--- src/rtl/wb_stage.sv ---
// Writeback stage: registers the EX instruction and result, aligns load data and drives the regfile write port.
// Latency: one cycle from EX to WB; wrt_* and stall_ex are combinational from WB state and dmem_rvalid.
// Backpressure: stall_ex holds EX/IF and freezes WB while a load response is outstanding, up to LOAD_TIMEOUT cycles.
//
// Ports:
//   clk, reset           clock and synchronous active-high reset
//   ex_valid, ex_flush   EX instruction valid / squash (flush captures NOP_INST)
//   ex_inst, ex_pc       EX instruction word and its PC
//   ex_alu, ex_rs1       ALU result (address or value) and forwarded rs1 (CSR source)
//   dmem_rdata/rvalid    load data word and its valid strobe
//   inst_WB, wrt_addr    instruction in WB and its destination (0 if no write), for the hazard unit
//   wrt_data, wrt_en     regfile write data / forwarding value and write strobe
//   stall_ex             hold EX and IF this cycle
//   load_err             sticky load-timeout flag
//   csr_tohost           tohost CSR, present only when WB_CSR_EN is defined
module wb_stage #(
  parameter int unsigned LOAD_TIMEOUT = 16,
  parameter logic [31:0] NOP_INST     = 32'h0000_0013
) (
  input  logic        clk,
  input  logic        reset,
  input  logic        ex_valid,
  input  logic        ex_flush,
  input  logic [31:0] ex_inst,
  input  logic [31:0] ex_pc,
  input  logic [31:0] ex_alu,
  input  logic [31:0] ex_rs1,
  input  logic [31:0] dmem_rdata,
  input  logic        dmem_rvalid,
  output logic [31:0] inst_WB,
  output logic [4:0]  wrt_addr,
  output logic [31:0] wrt_data,
  output logic        wrt_en,
  output logic        stall_ex,
  output logic        load_err
`ifdef WB_CSR_EN
  ,
  output logic [31:0] csr_tohost
`endif
);

  localparam logic [6:0] OPC_R      = 7'b0110011;
  localparam logic [6:0] OPC_I      = 7'b0010011;
  localparam logic [6:0] OPC_LOAD   = 7'b0000011;
  localparam logic [6:0] OPC_LUI    = 7'b0110111;
  localparam logic [6:0] OPC_AUIPC  = 7'b0010111;
  localparam logic [6:0] OPC_JAL    = 7'b1101111;
  localparam logic [6:0] OPC_JALR   = 7'b1100111;
  localparam logic [7:0] TIMEOUT    = 8'(LOAD_TIMEOUT);
`ifdef WB_CSR_EN
  localparam logic [6:0]  OPC_CSR    = 7'b1110011;
  localparam logic [2:0]  FNC_RW     = 3'b001;
  localparam logic [11:0] CSR_TOHOST = 12'h51E;
`endif

  typedef enum logic {S_RUN, S_WAIT} state_t;

  typedef struct packed {
    logic        vld;
    logic [31:0] inst;
    logic [31:0] pc;
    logic [31:0] alu;
  } wb_reg_t;

  wb_reg_t     wb_q;
  state_t      state, state_nxt;
  logic [7:0]  cnt, cnt_nxt;
  logic        set_err;
  logic        is_load;
  logic        ex_live;
  logic [6:0]  opcode;
  logic [2:0]  funct3;
  logic [1:0]  off;
  logic [7:0]  ld_byte;
  logic [15:0] ld_half;
  logic [31:0] ld_data;

  assign ex_live = ex_valid && !ex_flush;

  always_ff @(posedge clk) begin
    if (reset) begin
      wb_q     <= '{vld: 1'b0, inst: NOP_INST, pc: 32'd0, alu: 32'd0};
      state    <= S_RUN;
      cnt      <= 8'd0;
      load_err <= 1'b0;
`ifdef WB_CSR_EN
      csr_tohost <= 32'd0;
`endif
    end else begin
      state <= state_nxt;
      cnt   <= cnt_nxt;
      if (set_err) load_err <= 1'b1;
      // A stall freezes WB, so a flush arriving while stalled has no effect;
      // EX re-presents its instruction once the stall drops.
      if (!stall_ex) begin
        wb_q.vld  <= ex_live;
        wb_q.inst <= ex_live ? ex_inst : NOP_INST;
        wb_q.pc   <= ex_pc;
        wb_q.alu  <= ex_alu;
`ifdef WB_CSR_EN
        // tohost is written as the CSR instruction enters WB, never via rd.
        if (ex_live && ex_inst[6:0] == OPC_CSR && ex_inst[14:12] == FNC_RW &&
            ex_inst[31:20] == CSR_TOHOST)
          csr_tohost <= ex_rs1;
`endif
      end
    end
  end

`ifndef WB_CSR_EN
  logic unused_rs1;
  assign unused_rs1 = ^ex_rs1;
`endif

  assign inst_WB = wb_q.inst;
  assign opcode  = wb_q.inst[6:0];
  assign funct3  = wb_q.inst[14:12];
  assign is_load = wb_q.vld && (opcode == OPC_LOAD);

  always_comb begin
    wrt_addr = 5'd0;
    case (opcode)
      OPC_R, OPC_I, OPC_LOAD, OPC_LUI, OPC_AUIPC, OPC_JAL, OPC_JALR:
        wrt_addr = wb_q.inst[11:7];
      default: wrt_addr = 5'd0;
    endcase
  end

  // Byte lane from the full offset, half lane from offset bit 1 only.
  assign off     = wb_q.alu[1:0];
  assign ld_byte = dmem_rdata[{off, 3'b000} +: 8];
  assign ld_half = dmem_rdata[{off[1], 4'b0000} +: 16];

  always_comb begin
    ld_data = dmem_rdata;
    case (funct3)
      3'b000:  ld_data = {{24{ld_byte[7]}}, ld_byte};
      3'b001:  ld_data = {{16{ld_half[15]}}, ld_half};
      3'b100:  ld_data = {24'd0, ld_byte};
      3'b101:  ld_data = {16'd0, ld_half};
      default: ld_data = dmem_rdata;
    endcase
  end

  always_comb begin
    wrt_data = wb_q.alu;
    case (opcode)
      OPC_JAL, OPC_JALR: wrt_data = wb_q.pc + 32'd4;
      OPC_LOAD:          wrt_data = ld_data;
      default:           wrt_data = wb_q.alu;
    endcase
  end

  // A load writes only in the cycle its data arrives; a timed-out load never writes.
  assign wrt_en = wb_q.vld && (wrt_addr != 5'd0) && (!is_load || dmem_rvalid);

  always_comb begin
    state_nxt = state;
    cnt_nxt   = cnt;
    stall_ex  = 1'b0;
    set_err   = 1'b0;
    case (state)
      S_RUN: begin
        if (is_load && !dmem_rvalid) begin
          stall_ex  = 1'b1;
          cnt_nxt   = 8'd1;
          state_nxt = S_WAIT;
        end
      end
      S_WAIT: begin
        if (dmem_rvalid) begin
          cnt_nxt   = 8'd0;
          state_nxt = S_RUN;
        end else if (cnt == TIMEOUT) begin
          set_err   = 1'b1;
          cnt_nxt   = 8'd0;
          state_nxt = S_RUN;
        end else begin
          cnt_nxt  = cnt + 8'd1;
          stall_ex = 1'b1;
        end
      end
      default: state_nxt = S_RUN;
    endcase
  end

endmodule

--- config.mk ---
export PLATFORM = ihp-sg13g2
export DESIGN_NAME = wb_stage
export DESIGN_NICKNAME = d
export VERILOG_FILES = /design/src/rtl/wb_stage.sv
export SDC_FILE = /design/constraint.sdc
export NUM_CORES = 1
export LEC_CHECK = 0
export BUFFER_PORTS_ARGS = -buffer_cell sg13g2_buf_2
export CORE_MARGIN = 24
export CORE_UTILIZATION = 58
export CTS_CLUSTER_DIAMETER = 40
export DETAILED_ROUTE_END_ITERATION = 16
export PLACE_DENSITY_LB_ADDON = 0.08
export SLEW_MARGIN = 20
export SYNTH_ARGS = -nofsm -noshare
export SYNTH_HDL_FRONTEND = slang
export SYNTH_SLANG_ARGS = --single-unit
--- constraint.sdc ---
create_clock -name clk -period 2.1 [get_ports clk]
set_input_delay 0.42 -clock clk [delete_from_list [all_inputs] [get_ports clk]]
set_output_delay 0.42 -clock clk [all_outputs]
set_load 0.05 [all_outputs]
--- ihp-sg13g2_excerpts/config.mk ---
# From ihp-sg13g2/config.mk (excerpt)
# A value set with ?= is a default, which the design's own settings replace.
export DONT_USE_CELLS += \
sg13g2_lgcp_1 \
sg13g2_sighold \
sg13g2_slgcp_1 \
sg13g2_dfrbp_2
export MIN_ROUTING_LAYER    ?= Metal2
export MAX_ROUTING_LAYER    ?= Metal5
--- ihp-sg13g2_excerpts/tech.lef ---
# From ihp-sg13g2/lef/sg13g2_tech.lef (excerpt)
LAYER Metal2
  TYPE ROUTING ;
  DIRECTION VERTICAL ;
  PITCH 0.48 ;
  WIDTH 0.20 ;
END Metal2
LAYER Metal3
  TYPE ROUTING ;
  DIRECTION HORIZONTAL ;
  PITCH 0.42 ;
  WIDTH 0.20 ;
END Metal3
LAYER Metal4
  TYPE ROUTING ;
  DIRECTION VERTICAL ;
  PITCH 0.48 ;
  WIDTH 0.20 ;
END Metal4
LAYER Metal5
  TYPE ROUTING ;
  DIRECTION HORIZONTAL ;
  PITCH 0.42 ;
  WIDTH 0.20 ;
END Metal5
# From ihp-sg13g2/lef/sg13g2_stdcell.lef (excerpt)
SITE CoreSite
  CLASS CORE ;
  SIZE 0.48 BY 3.78 ;
END CoreSite
--- ihp-sg13g2_excerpts/setRC.tcl ---
# From ihp-sg13g2/setRC.tcl (excerpt)
# kohm/um and pF/um, for estimates until the routed wires are extracted.
set_layer_rc -layer Metal2 -resistance 2.53519E-03 -capacitance 1.69121E-04
set_layer_rc -layer Metal3 -resistance 1.54329E-03 -capacitance 1.82832E-04
set_layer_rc -layer Metal4 -resistance 6.31424E-04 -capacitance 1.66454E-04
set_layer_rc -layer Metal5 -resistance 6.84051E-04 -capacitance 8.57431E-05
set_wire_rc -signal -resistance 2.07259E-03 -capacitance 1.73072E-04
set_wire_rc -clock -resistance 2.48603E-03 -capacitance 1.44812E-04
--- ihp-sg13g2_excerpts/cells.lib ---
/* Parts of the Liberty data used for synthesis and timing (excerpt, values as in the source). It
   holds, for a selection of cell families, the type with the most instances after synthesis (run
   1). It also covers part of the worst setup path after synthesis (run 1). Some of that path's arcs
   have their delay table, with only the index points near the path's slews and loads. Further
   tables are examples, with their first few index points only. Everything else is left out. */
/* ihp-sg13g2/lib/sg13g2_stdcell_typ_1p20V_25C.lib */
library (sg13g2_stdcell_typ_1p20V_25C) {
  delay_model : table_lookup;
  capacitive_load_unit (1,pf);
  leakage_power_unit : "1pW";
  time_unit : "1ns";
  voltage_unit : "1V";
  input_threshold_pct_fall : 50;
  input_threshold_pct_rise : 50;
  nom_temperature : 25;
  nom_voltage : 1.2;
  output_threshold_pct_fall : 50;
  output_threshold_pct_rise : 50;
  slew_lower_threshold_pct_fall : 20;
  slew_lower_threshold_pct_rise : 20;
  slew_upper_threshold_pct_fall : 80;
  slew_upper_threshold_pct_rise : 80;
  operating_conditions (sg13g2_stdcell_typ_1p20V_25C) {
    process : 1;
    temperature : 25;
    voltage : 1.2;
  }
  power_lut_template (POWER_7x7ds1) {
    variable_1 : input_transition_time;
    variable_2 : total_output_net_capacitance;
  }
  lu_table_template (TIMING_DELAY_7x7ds1) {
    variable_1 : input_net_transition;
    variable_2 : total_output_net_capacitance;
  }
  power_lut_template (passive_POWER_7x1ds1) {
    variable_1 : input_transition_time;
  }
  cell (sg13g2_and2_1) {
    area : 9.072;
    pin (X) {
      direction : "output";
      function : "(A*B)";
      timing () {
        related_pin : "B";
        timing_sense : positive_unate;
        timing_type : combinational;
        cell_fall (TIMING_DELAY_7x7ds1) {
          index_1 ("0.0186, 0.0966");
          index_2 ("0.001, 0.0234");
          values ( \
            "0.0614448, 0.117965", \
            "0.0973659, 0.155017" \
          );
        }
      }
    }
    pin (A) {
      direction : "input";
      capacitance : 0.00254256;
      rise_capacitance : 0.00254437;
      fall_capacitance : 0.00254074;
    }
    pin (B) {
      direction : "input";
      capacitance : 0.00253612;
      rise_capacitance : 0.0025895;
      fall_capacitance : 0.00248274;
    }
  }
  cell (sg13g2_buf_1) {
    area : 7.2576;
    pin (X) {
      direction : "output";
      function : "A";
      timing () {
        related_pin : "A";
        timing_sense : positive_unate;
        timing_type : combinational;
        cell_fall (TIMING_DELAY_7x7ds1) {
          index_1 ("0.0186, 0.0966, 0.174");
          index_2 ("0.001, 0.0234");
          values ( \
            "0.0526983, 0.107891", \
            "0.0854813, 0.142136", \
            "0.105421, 0.163464" \
          );
        }
      }
    }
    pin (A) {
      direction : "input";
      capacitance : 0.00226339;
      rise_capacitance : 0.00229273;
      fall_capacitance : 0.00223405;
    }
  }
  cell (sg13g2_dfrbpq_1) {
    area : 48.9888;
    cell_leakage_power : 510.516;
    pin (Q) {
      direction : "output";
      function : "IQ";
    }
    pin (CLK) {
      direction : "input";
      capacitance : 0.00276968;
      rise_capacitance : 0.00296935;
      fall_capacitance : 0.00253673;
      internal_power () {
        rise_power (passive_POWER_7x1ds1) {
          index_1 ("0.0186, 0.0966, 0.174");
          values ( \
            "0.0110468, 0.0106605, 0.0106869" \
          );
        }
      }
    }
    pin (D) {
      direction : "input";
      capacitance : 0.00141962;
      rise_capacitance : 0.00140953;
      fall_capacitance : 0.00142972;
    }
    pin (RESET_B) {
      direction : "input";
      capacitance : 0.00508666;
      rise_capacitance : 0.00509659;
      fall_capacitance : 0.00507838;
    }
    ff (IQ,IQN) {
      clear : "RESET_B'";
      clocked_on : "CLK";
      next_state : "D";
    }
  }
  cell (sg13g2_mux2_1) {
    area : 18.144;
    cell_leakage_power : 246.339;
    pin (X) {
      direction : "output";
      function : "(!S*A0)+(S*A1)";
      timing () {
        related_pin : "A0";
        timing_sense : positive_unate;
        timing_type : combinational;
        cell_fall (TIMING_DELAY_7x7ds1) {
          index_1 ("0.0186, 0.0966, 0.174");
          index_2 ("0.001, 0.0234");
          values ( \
            "0.0971854, 0.171616", \
            "0.128783, 0.204304", \
            "0.152721, 0.23051" \
          );
        }
      }
      internal_power () {
        related_pin : "S";
        rise_power (POWER_7x7ds1) {
          index_1 ("0.0186, 0.0966, 0.174");
          index_2 ("0.001, 0.0234, 0.039");
          values ( \
            "0.00907677, 0.00945737, 0.00948487", \
            "0.00898543, 0.00934673, 0.00940513", \
            "0.00895423, 0.00924473, 0.00930633" \
          );
        }
      }
    }
    pin (A0) {
      direction : "input";
      capacitance : 0.00278055;
      rise_capacitance : 0.00282301;
      fall_capacitance : 0.00273808;
    }
    pin (A1) {
      direction : "input";
      capacitance : 0.00288461;
      rise_capacitance : 0.0029269;
      fall_capacitance : 0.00284232;
    }
    pin (S) {
      direction : "input";
      capacitance : 0.00505031;
      rise_capacitance : 0.00509659;
      fall_capacitance : 0.00500403;
    }
  }
  cell (sg13g2_nand4_1) {
    area : 10.8864;
    pin (Y) {
      direction : "output";
      function : "!(A*B*C*D)";
      timing () {
        related_pin : "D";
        timing_sense : negative_unate;
        timing_type : combinational;
        cell_fall (TIMING_DELAY_7x7ds1) {
          index_1 ("0.0186, 0.0966, 0.174");
          index_2 ("0.039, 0.0648");
          values ( \
            "0.383439, 0.585524", \
            "0.412895, 0.615797", \
            "0.436884, 0.639755" \
          );
        }
      }
    }
    pin (A) {
      direction : "input";
      capacitance : 0.00287103;
      rise_capacitance : 0.00290247;
      fall_capacitance : 0.00283958;
    }
    pin (B) {
      direction : "input";
      capacitance : 0.00301034;
      rise_capacitance : 0.00310698;
      fall_capacitance : 0.00291369;
    }
    pin (C) {
      direction : "input";
      capacitance : 0.00302907;
      rise_capacitance : 0.00313842;
      fall_capacitance : 0.00291972;
    }
    pin (D) {
      direction : "input";
      capacitance : 0.00299934;
      rise_capacitance : 0.00312127;
      fall_capacitance : 0.00287742;
    }
  }
  cell (sg13g2_nor2b_1) {
    area : 9.072;
    cell_leakage_power : 130.258;
    pin (Y) {
      direction : "output";
      function : "!(A+!B_N)";
    }
    pin (A) {
      direction : "input";
      capacitance : 0.00292348;
      rise_capacitance : 0.00299738;
      fall_capacitance : 0.00284958;
    }
    pin (B_N) {
      direction : "input";
      capacitance : 0.00226593;
      rise_capacitance : 0.00229613;
      fall_capacitance : 0.00223574;
    }
  }
  cell (sg13g2_o21ai_1) {
    area : 9.072;
    pin (Y) {
      direction : "output";
      function : "!((A1+A2)*B1)";
      timing () {
        related_pin : "A1";
        timing_sense : negative_unate;
        timing_type : combinational;
        cell_rise (TIMING_DELAY_7x7ds1) {
          index_1 ("0.0186, 0.0966, 0.174");
          index_2 ("0.001, 0.0234");
          values ( \
            "0.0668415, 0.223627", \
            "0.0953483, 0.256032", \
            "0.113884, 0.283765" \
          );
        }
      }
    }
    pin (A1) {
      direction : "input";
      capacitance : 0.00337155;
      rise_capacitance : 0.00346418;
      fall_capacitance : 0.00327892;
    }
    pin (A2) {
      direction : "input";
      capacitance : 0.0033406;
      rise_capacitance : 0.00352754;
      fall_capacitance : 0.00315366;
    }
    pin (B1) {
      direction : "input";
      capacitance : 0.00320963;
      rise_capacitance : 0.00329962;
      fall_capacitance : 0.00311964;
    }
  }
}
==> Cells and area after synthesis (run 1), for the excerpt's cell types <==
{ "synth_cells_by_type": {"columns": ["cell", "count", "total_area_um2"], "rows": [
  ["nor2b_1", 168, 1524.1],
  ["dfrbpq_1", 107, 5241.8],
  ["mux2_1", 101, 1832.5],
  ["buf_1", 91, 660.4],
  ["and2_1", 52, 471.7],
  ["o21ai_1", 50, 453.6],
  ["nand4_1", 14, 152.4],
  ["other types (27)", 291, 2981.7],
  ["all cells", 874, 13318.3]
]} }

==> Cell delays on the worst setup path before layout (run 1) <==
No wires, ideal clock.
{ "synth_path_start": {"kind": "input to output", "input_arrival_ns": 0.4200} }
{ "synth_arcs": {"columns": ["cell", "arc", "edge_in_out", "in_slew_ns", "output_load_pF", "cell_delay_ns", "t_out_ns"], "rows": [
  ["mux2_1", "A0->X", "fall->fall", 0.0000, 0.0056, 0.1050, 0.5250],
  ["mux2_1", "A0->X", "fall->fall", 0.0422, 0.0022, 0.1109, 0.6359],
  ["buf_1", "A->X", "fall->fall", 0.0334, 0.0230, 0.1136, 0.7494],
  ["and2_1", "B->X", "fall->fall", 0.0789, 0.0022, 0.0924, 0.8418],
  ["buf_1", "A->X", "fall->fall", 0.0210, 0.0197, 0.0997, 0.9416],
  ["o21ai_1", "A1->Y", "fall->rise", 0.0690, 0.0031, 0.1003, 1.0419],
  ["nand4_1", "D->Y", "rise->fall", 0.0714, 0.0500, 0.4898, 1.5317]
]} }
{ "synth_path_end": {"arrival_time_ns": 1.5317, "required_time_ns": 1.6800, "path_slack_ns": 0.1483} }

==> flow_metrics.tcl, run 1 <==
set metrics [dict create \
    run_status "finished with violations" \
    failing_checks "max-fanout violations" \
    data_arrival_critical_path_ns 1.60 \
    placementRows 39 \
    power.total_uw 5240 \
    h-tree-depth 4 \
    number_of_global_route_vias_before_repair 6876 \
    route.detailed.vias_per_inst 5.43 \
    layout-area-overhead-vs-synth_pct 26.3 \
    yosysWarnings 1 \
    die-area_um2 39800 \
    antenna_found_initial 0 \
    drt_first_pass_iters 5 \
    max_clock_freq_mhz 495 \
    clock_root_buffer "sg13g2_buf_8" \
    finalClockSkew_ns 0.00442 \
    insertion_delay_ns 0.30 \
    synth.cells.most_frequent "168 x sg13g2_nor2b_1, 107 x sg13g2_dfrbpq_1, 101 x sg13g2_mux2_1, 91 x sg13g2_buf_1, 52 x sg13g2_and2_1" \
    critPathLaunchType "flip-flop" \
    dp_hpwl_mm 26.4 \
    power_leakage_uw 0.447 \
    mappedNetlistArea_um2 13300 \
    initialDrtViolationCount 346 \
    coreArea_um2 22300 \
    timing.critical_path.to_type "output pin" \
    worst_max_slew_pin_slew_ns 0.301 \
    yosysMostFrequentCell "sg13g2_nor2b_1" \
    effective_utilization_at_floorplan_pct 59.8 \
    finalWeightedCongestion 0.574 \
    layout_worst_path_cycle_share_pct 96.3 \
    vias_after_detailed_routing 6582 \
    finalNetCount 1375 \
    remaining_drc_errors 0 \
    netlist.area_leader.share_pct 39.4 \
    dieHeight_um 200 \
    timing.slew.headroom_pct 88.0 \
    synth_area_per_cell_um2 15.2 \
    cts_made_buffers 17 \
    fraction_of_final_layout_cells_with_drive_strength_greater_than_1_pct 21.7 \
    postSynthRegisterBits 107 \
    worstPathMaxFanout 5 \
    floorplan.tapcells 0 \
    setup_total_negative_slack_ns 0 \
    grt_pass1_wl_mm 47.1 \
    synth.top_cells.by_area "sg13g2_dfrbpq_1 39%, sg13g2_mux2_1 14%, sg13g2_nor2b_1 11%, sg13g2_buf_1 5.0%, sg13g2_and2_1 3.5%" \
    timing.setup.critical_path_class "reg2out" \
    groute.usage.overall_pct 10.6 \
    antenna_cells 0 \
    filler_cell_count 1039 \
    port_buffers 204 \
    powerDensity_nw_per_um2 312 \
    die_width_um 200 \
    fin_crit_ns 2.02 \
    cts_hold_repair.buffers 0 \
    cts.path.max_buffers 2 \
    worst_ir_drop_vdd_uv 8330 \
    wire_per_inst_um 26.4 \
    boundaryPins 237 \
    post_synth_inst_count 874 \
    drt.antenna.violating_nets 0 \
    hold_path.class "in2reg" \
    cap_viol_max_count 0 \
    tritoncts_clock_tree "built" \
    finalSetupViolations 0 \
    route.final.wire_length_mm 32.1 \
    worst_path_clk_slew_ns 0.03 \
    drv_fanout 1 \
    register_to_register_setup_slack_ns 0.26 \
    grt_start_max_net_pins 17 \
    final_max_slew_viol_count 0 \
    final_hold_violation_count 0 \
    yosys_most_used_dff "sg13g2_dfrbpq_1" \
    grt_setup_unrepaired "yes" \
    yosys.area.top_type "sg13g2_dfrbpq_1" \
    critical_path_required_ns 1.68 \
    synth.yosys.seq_area_share_pct 39.4 \
    cts_sinks 107 \
    overflow 0 \
    yosysUniqueCellTypes 34 \
]
## final cells by class
type	instances	area, µm²	area share, %
clock buffer	17	749	4.46
clock inverter	5	27.2	0.162
inverter	18	98.0	0.583
multi-input combinational	638	7070	42.0
sequential	107	5260	31.3
timing repair buffer	321	2830	16.8
tie	107	777	4.62
## cell families after synthesis
group	count (synthesis)	share of synthesized area, %
AOI/OAI and AO/OA	118	8.98
xor gates and xnor gates	26	2.83
buffers and inverters	128	7.64
DFF	107	39.4
muxes	102	14.0
other	1	0.0545
and+or+nand+nor	392	27.1
## per-stage QoR
stage	util, %	instances	hold slack (ns)	worst slack (ns)	instance area [µm²]
floorplan	-	980	0.297	0.148	14100
global placement	70.5	1167	0.291	0.228	15700
detailed placement	70.5	1167	0.300	0.226	15700
CTS	74.4	1195	0.262	0.00516	16600
global route	75.4	1213	0.261	-0.0892	16800
finish	75.4	1213	0.281	0.0782	16800
## cell usage in the layout, fill, tap and decap left out, types with 16 or more instances in the layout
cell type          n
sg13g2_a21oi_1    20
sg13g2_a22oi_1    31
sg13g2_and2_1     52
sg13g2_buf_1      98
sg13g2_buf_16     16
sg13g2_buf_2     210
sg13g2_dfrbpq_1   95
sg13g2_inv_1      23
sg13g2_mux2_1    101
sg13g2_nand2_1    45
sg13g2_nand3_1    37
sg13g2_nor2_1     23
sg13g2_nor2b_1   167
sg13g2_o21ai_1    50
sg13g2_tiehi     107
sg13g2_xnor2_1    19
## per-layer routing
layer | wire, µm | vias up | part of all wire (%) | track usage (%)
Metal1 | - | 3577 | - | -
Metal2 | 15600 | 2841 | 49 | 24.6
Metal3 | 15300 | 164 | 48 | 18.2
Metal4 | 1150 | 0 | 3.6 | 0.101
Metal5 | 0 | - | 0 | 0
## sequential cells by signal (all words and copies together), names as in the netlist
| signal | count |
|---|---|
| cnt | 8 |
| wb_q | 63 |
| state | 1 |
| inst_WB | 32 |
| load_err | 1 |
| off | 2 |
## final timing paths
check                   start      endpoint  cells past startpoint
hold reg to reg      load_err      load_err                      2
setup reg to reg   inst_WB[2]      wb_q[47]                      9
hold / removal    dmem_rvalid         state                      2
setup / recovery     wb_q[36]  wrt_data[30]                      8
## what timing repair did
| action | 4_1_cts | 5_1_grt |
|---|---|---|
| pin swaps | 4 | 16 |
| gates cloned | 0 | 0 |
| setup buffers | 6 | 18 |
| resized for setup | 7 | 35 |
| endpoints found under the setup margin | 16 | 32 |
## power breakdown
part	switching [µW]	internal, µW	total, µW
combinational	339	275	614
sequential	48.0	2840	2890
clock	592	1150	1740
total	979	4260	5240
## critical path, cell delays in order, from the launching register on
cell             delay [ns]
sg13g2_dfrbpq_2        0.21
sg13g2_nand4_1         0.12
sg13g2_buf_4           0.11
sg13g2_nor4_2          0.21
sg13g2_buf_1           0.14
sg13g2_nand3_1         0.12
sg13g2_xnor2_1         0.12
sg13g2_a21o_1          0.14
sg13g2_buf_2           0.15
Power figures use the tool's default switching activity.
==> run 2, diff against run 1 <==
- CORE_ASPECT_RATIO: not set -> 0.6
==> run 2 against run 1 <==
Die area grew 1.2%. Register-to-register slack worse by 0.21 ns. The run ends with max-fanout violations, negative setup slack unresolved. Fmax decreased by 4.8%. First-iteration DRC count increased by 29%. Non-clock buffer count increased by 18. Cell count grew 1.5%. Sequential share of layout area decreased by 0.58 points. Sequential cell count is the same.
==> flow_metrics.tcl, run 2 (synthesis results as in run 1) <==
set metrics [dict create \
    run_status "finished with violations" \
    failing_checks "max-fanout violations, negative setup slack" \
    timing.slew.headroom_pct 85.4 \
    fraction_of_final_layout_cells_with_drive_strength_greater_than_1_pct 23.6 \
    fin_crit_ns 2.12 \
    cell_occurring_most_often_along_the_worst_timing_path "sg13g2_buf_2" \
    worst_max_slew_pin_slew_ns 0.367 \
    drv_fanout 1 \
    layout-area-overhead-vs-synth_pct 28.6 \
    crit_buf_inv 4 \
    initialDrtViolationCount 445 \
    registers.top_by_ff_count "wb_q" \
    timing.critical_path.slowest_cell_delay_ns 0.20 \
    critical_path.top_delay_family "buffers and inverters" \
    effective_utilization_at_floorplan_pct 60.1 \
    number_of_global_route_vias_before_repair 6983 \
    boundaryPins 237 \
    globalRoute.busiestLayer "Metal2" \
    max_clock_freq_mhz 471 \
    cap_viol_max_count 0 \
    final_hold_violation_count 0 \
    metal2Wirelength_mm 17.4 \
    finalClockSkew_ns 0.0110 \
    tritoncts_clock_tree "built" \
    critPathLaunchType "flip-flop" \
    placementRows 30 \
    finalNetCount 1393 \
    critical_path.cell_chain "nand4_1 -> buf_2 -> nor4_2 -> buf_2 -> buf_1 -> a21o_1 -> a21o_2 -> nand3_1 -> buf_8" \
    grt.metal3_usage_pct 19.3 \
    final_max_slew_viol_count 0 \
    most_used_cells_in_the_layout_excluding_fill_and_tap_cells "215 x sg13g2_buf_2, 167 x sg13g2_nor2b_1, 107 x sg13g2_tiehi, 99 x sg13g2_mux2_1, 98 x sg13g2_buf_1" \
    global_route.usage.metal2_pct 25.9 \
    worstPathMaxFanout 7 \
    placement.setup.worst_slack_ns 0.136 \
    cts_hold_repair.buffers 0 \
    cts.path.max_buffers 2 \
    groute.layer.metal4.usage_pct 0.222 \
    wire_per_inst_um 28.6 \
    clock_root_buffer "sg13g2_buf_8" \
    power_leakage_uw 0.439 \
    vias_after_detailed_routing 7008 \
    groute.usage.overall_pct 11.2 \
    critical_path_required_ns 1.68 \
    worst_ir_drop_vdd_uv 10000 \
    cts_sinks 107 \
    grt_setup_unrepaired "yes" \
    port_buffers 204 \
    overflow 0 \
    filler_cell_count 951 \
    drt.antenna.violating_nets 0 \
    final.setup.worst_slack_ns -0.0243 \
    dieHeight_um 165 \
    layout_commonest_cell "sg13g2_buf_2" \
    die_width_um 244 \
    route.final.wire_length_mm 35.2 \
    timing.critical_path.to_type "output pin" \
    largest_register_ffs 63 \
    worst_path_clk_slew_ns 0.03 \
    layout_worst_path_cycle_share_pct 101 \
    critPathSlowestCell "sg13g2_dfrbpq_2" \
    antenna_found_initial 0 \
    routed_wire_length_on_metal4_mm 1.28 \
    route.detailed.vias_per_inst 5.69 \
    hold_path.class "in2reg" \
    grt_start_max_net_pins 17 \
    remaining_drc_errors 0 \
    data_arrival_critical_path_ns 1.70 \
    holdWs_ns 0.285 \
    timing.setup.critical_path_class "reg2out" \
    antenna_cells 0 \
    register_to_register_setup_slack_ns 0.05 \
    h-tree-depth 4 \
    finalWeightedCongestion 0.531 \
    finalSetupViolations 2 \
    floorplan.tapcells 0 \
    powerDensity_nw_per_um2 310 \
    setup_total_negative_slack_ns -0.0266 \
    grt_pass1_wl_mm 50.3 \
    drt_first_pass_iters 5 \
    metal3_length_mm 16.4 \
    coreArea_um2 22200 \
    die-area_um2 40300 \
    insertion_delay_ns 0.30 \
    dp_hpwl_mm 28.3 \
    cts_made_buffers 17 \
]
[run 2: timing repair]
item,in CTS,in global routing
setup buffers,8,27
resized for setup,21,49
endpoints found under the setup margin,31,31
pin swaps,13,30
[run 2: cell type report]
cell class / instances / area, µm² / area share [%]
Timing Repair Buffer: 339 / 3090 / 18.1
Sequential cell: 107 / 5260 / 30.7
Clock inverter: 5 / 27.2 / 0.159
Inverter: 18 / 98.0 / 0.572
Multi-Input combinational cell: 638 / 7130 / 41.6
Clock buffer: 17 / 749 / 4.37
Tie cell: 107 / 777 / 4.53
[run 2: stage by stage]
stage	power, µW	util (%)	instances	instance area [µm²]
after floorplan	3280	-	980	14100
after global placement	3490	71.3	1174	15800
after detailed placement	3500	71.3	1174	15800
after CTS	5280	75.5	1204	16700
after global routing	5440	77.3	1231	17100
final	5300	77.3	1231	17100
[run 2: worst paths after layout]
kind,startpoint,end,cells past startpoint
setup / recovery,wb_q[48],wrt_data[19],9
hold / removal,dmem_rvalid,state,2
setup reg to reg,inst_WB[6],cnt[7],13
hold reg to reg,load_err,load_err,2
[run 2: power by group]
part	switching (µW)	internal [µW]
Combinational	358	288
Sequential	47.2	2840
Clock	625	1150
[run 2: worst reg2reg max path, delay by kind of cell, from the launching register on]
family	cells	stage delay [ns]
and+or+nand+nor	4	0.80
buffers and inverters	8	0.56
AOI/OAI and AO/OA	1	0.35
DFF	1	0.21
[run 2: layer usage]
| metal | vias to the layer above | share of wire [%] |
|---|---|---|
| Metal2 | 3162 | 50 |
| Metal1 | 3603 | - |
| Metal4 | 9 | 3.6 |
| Metal3 | 234 | 47 |
| Metal5 | - | 0.18 |
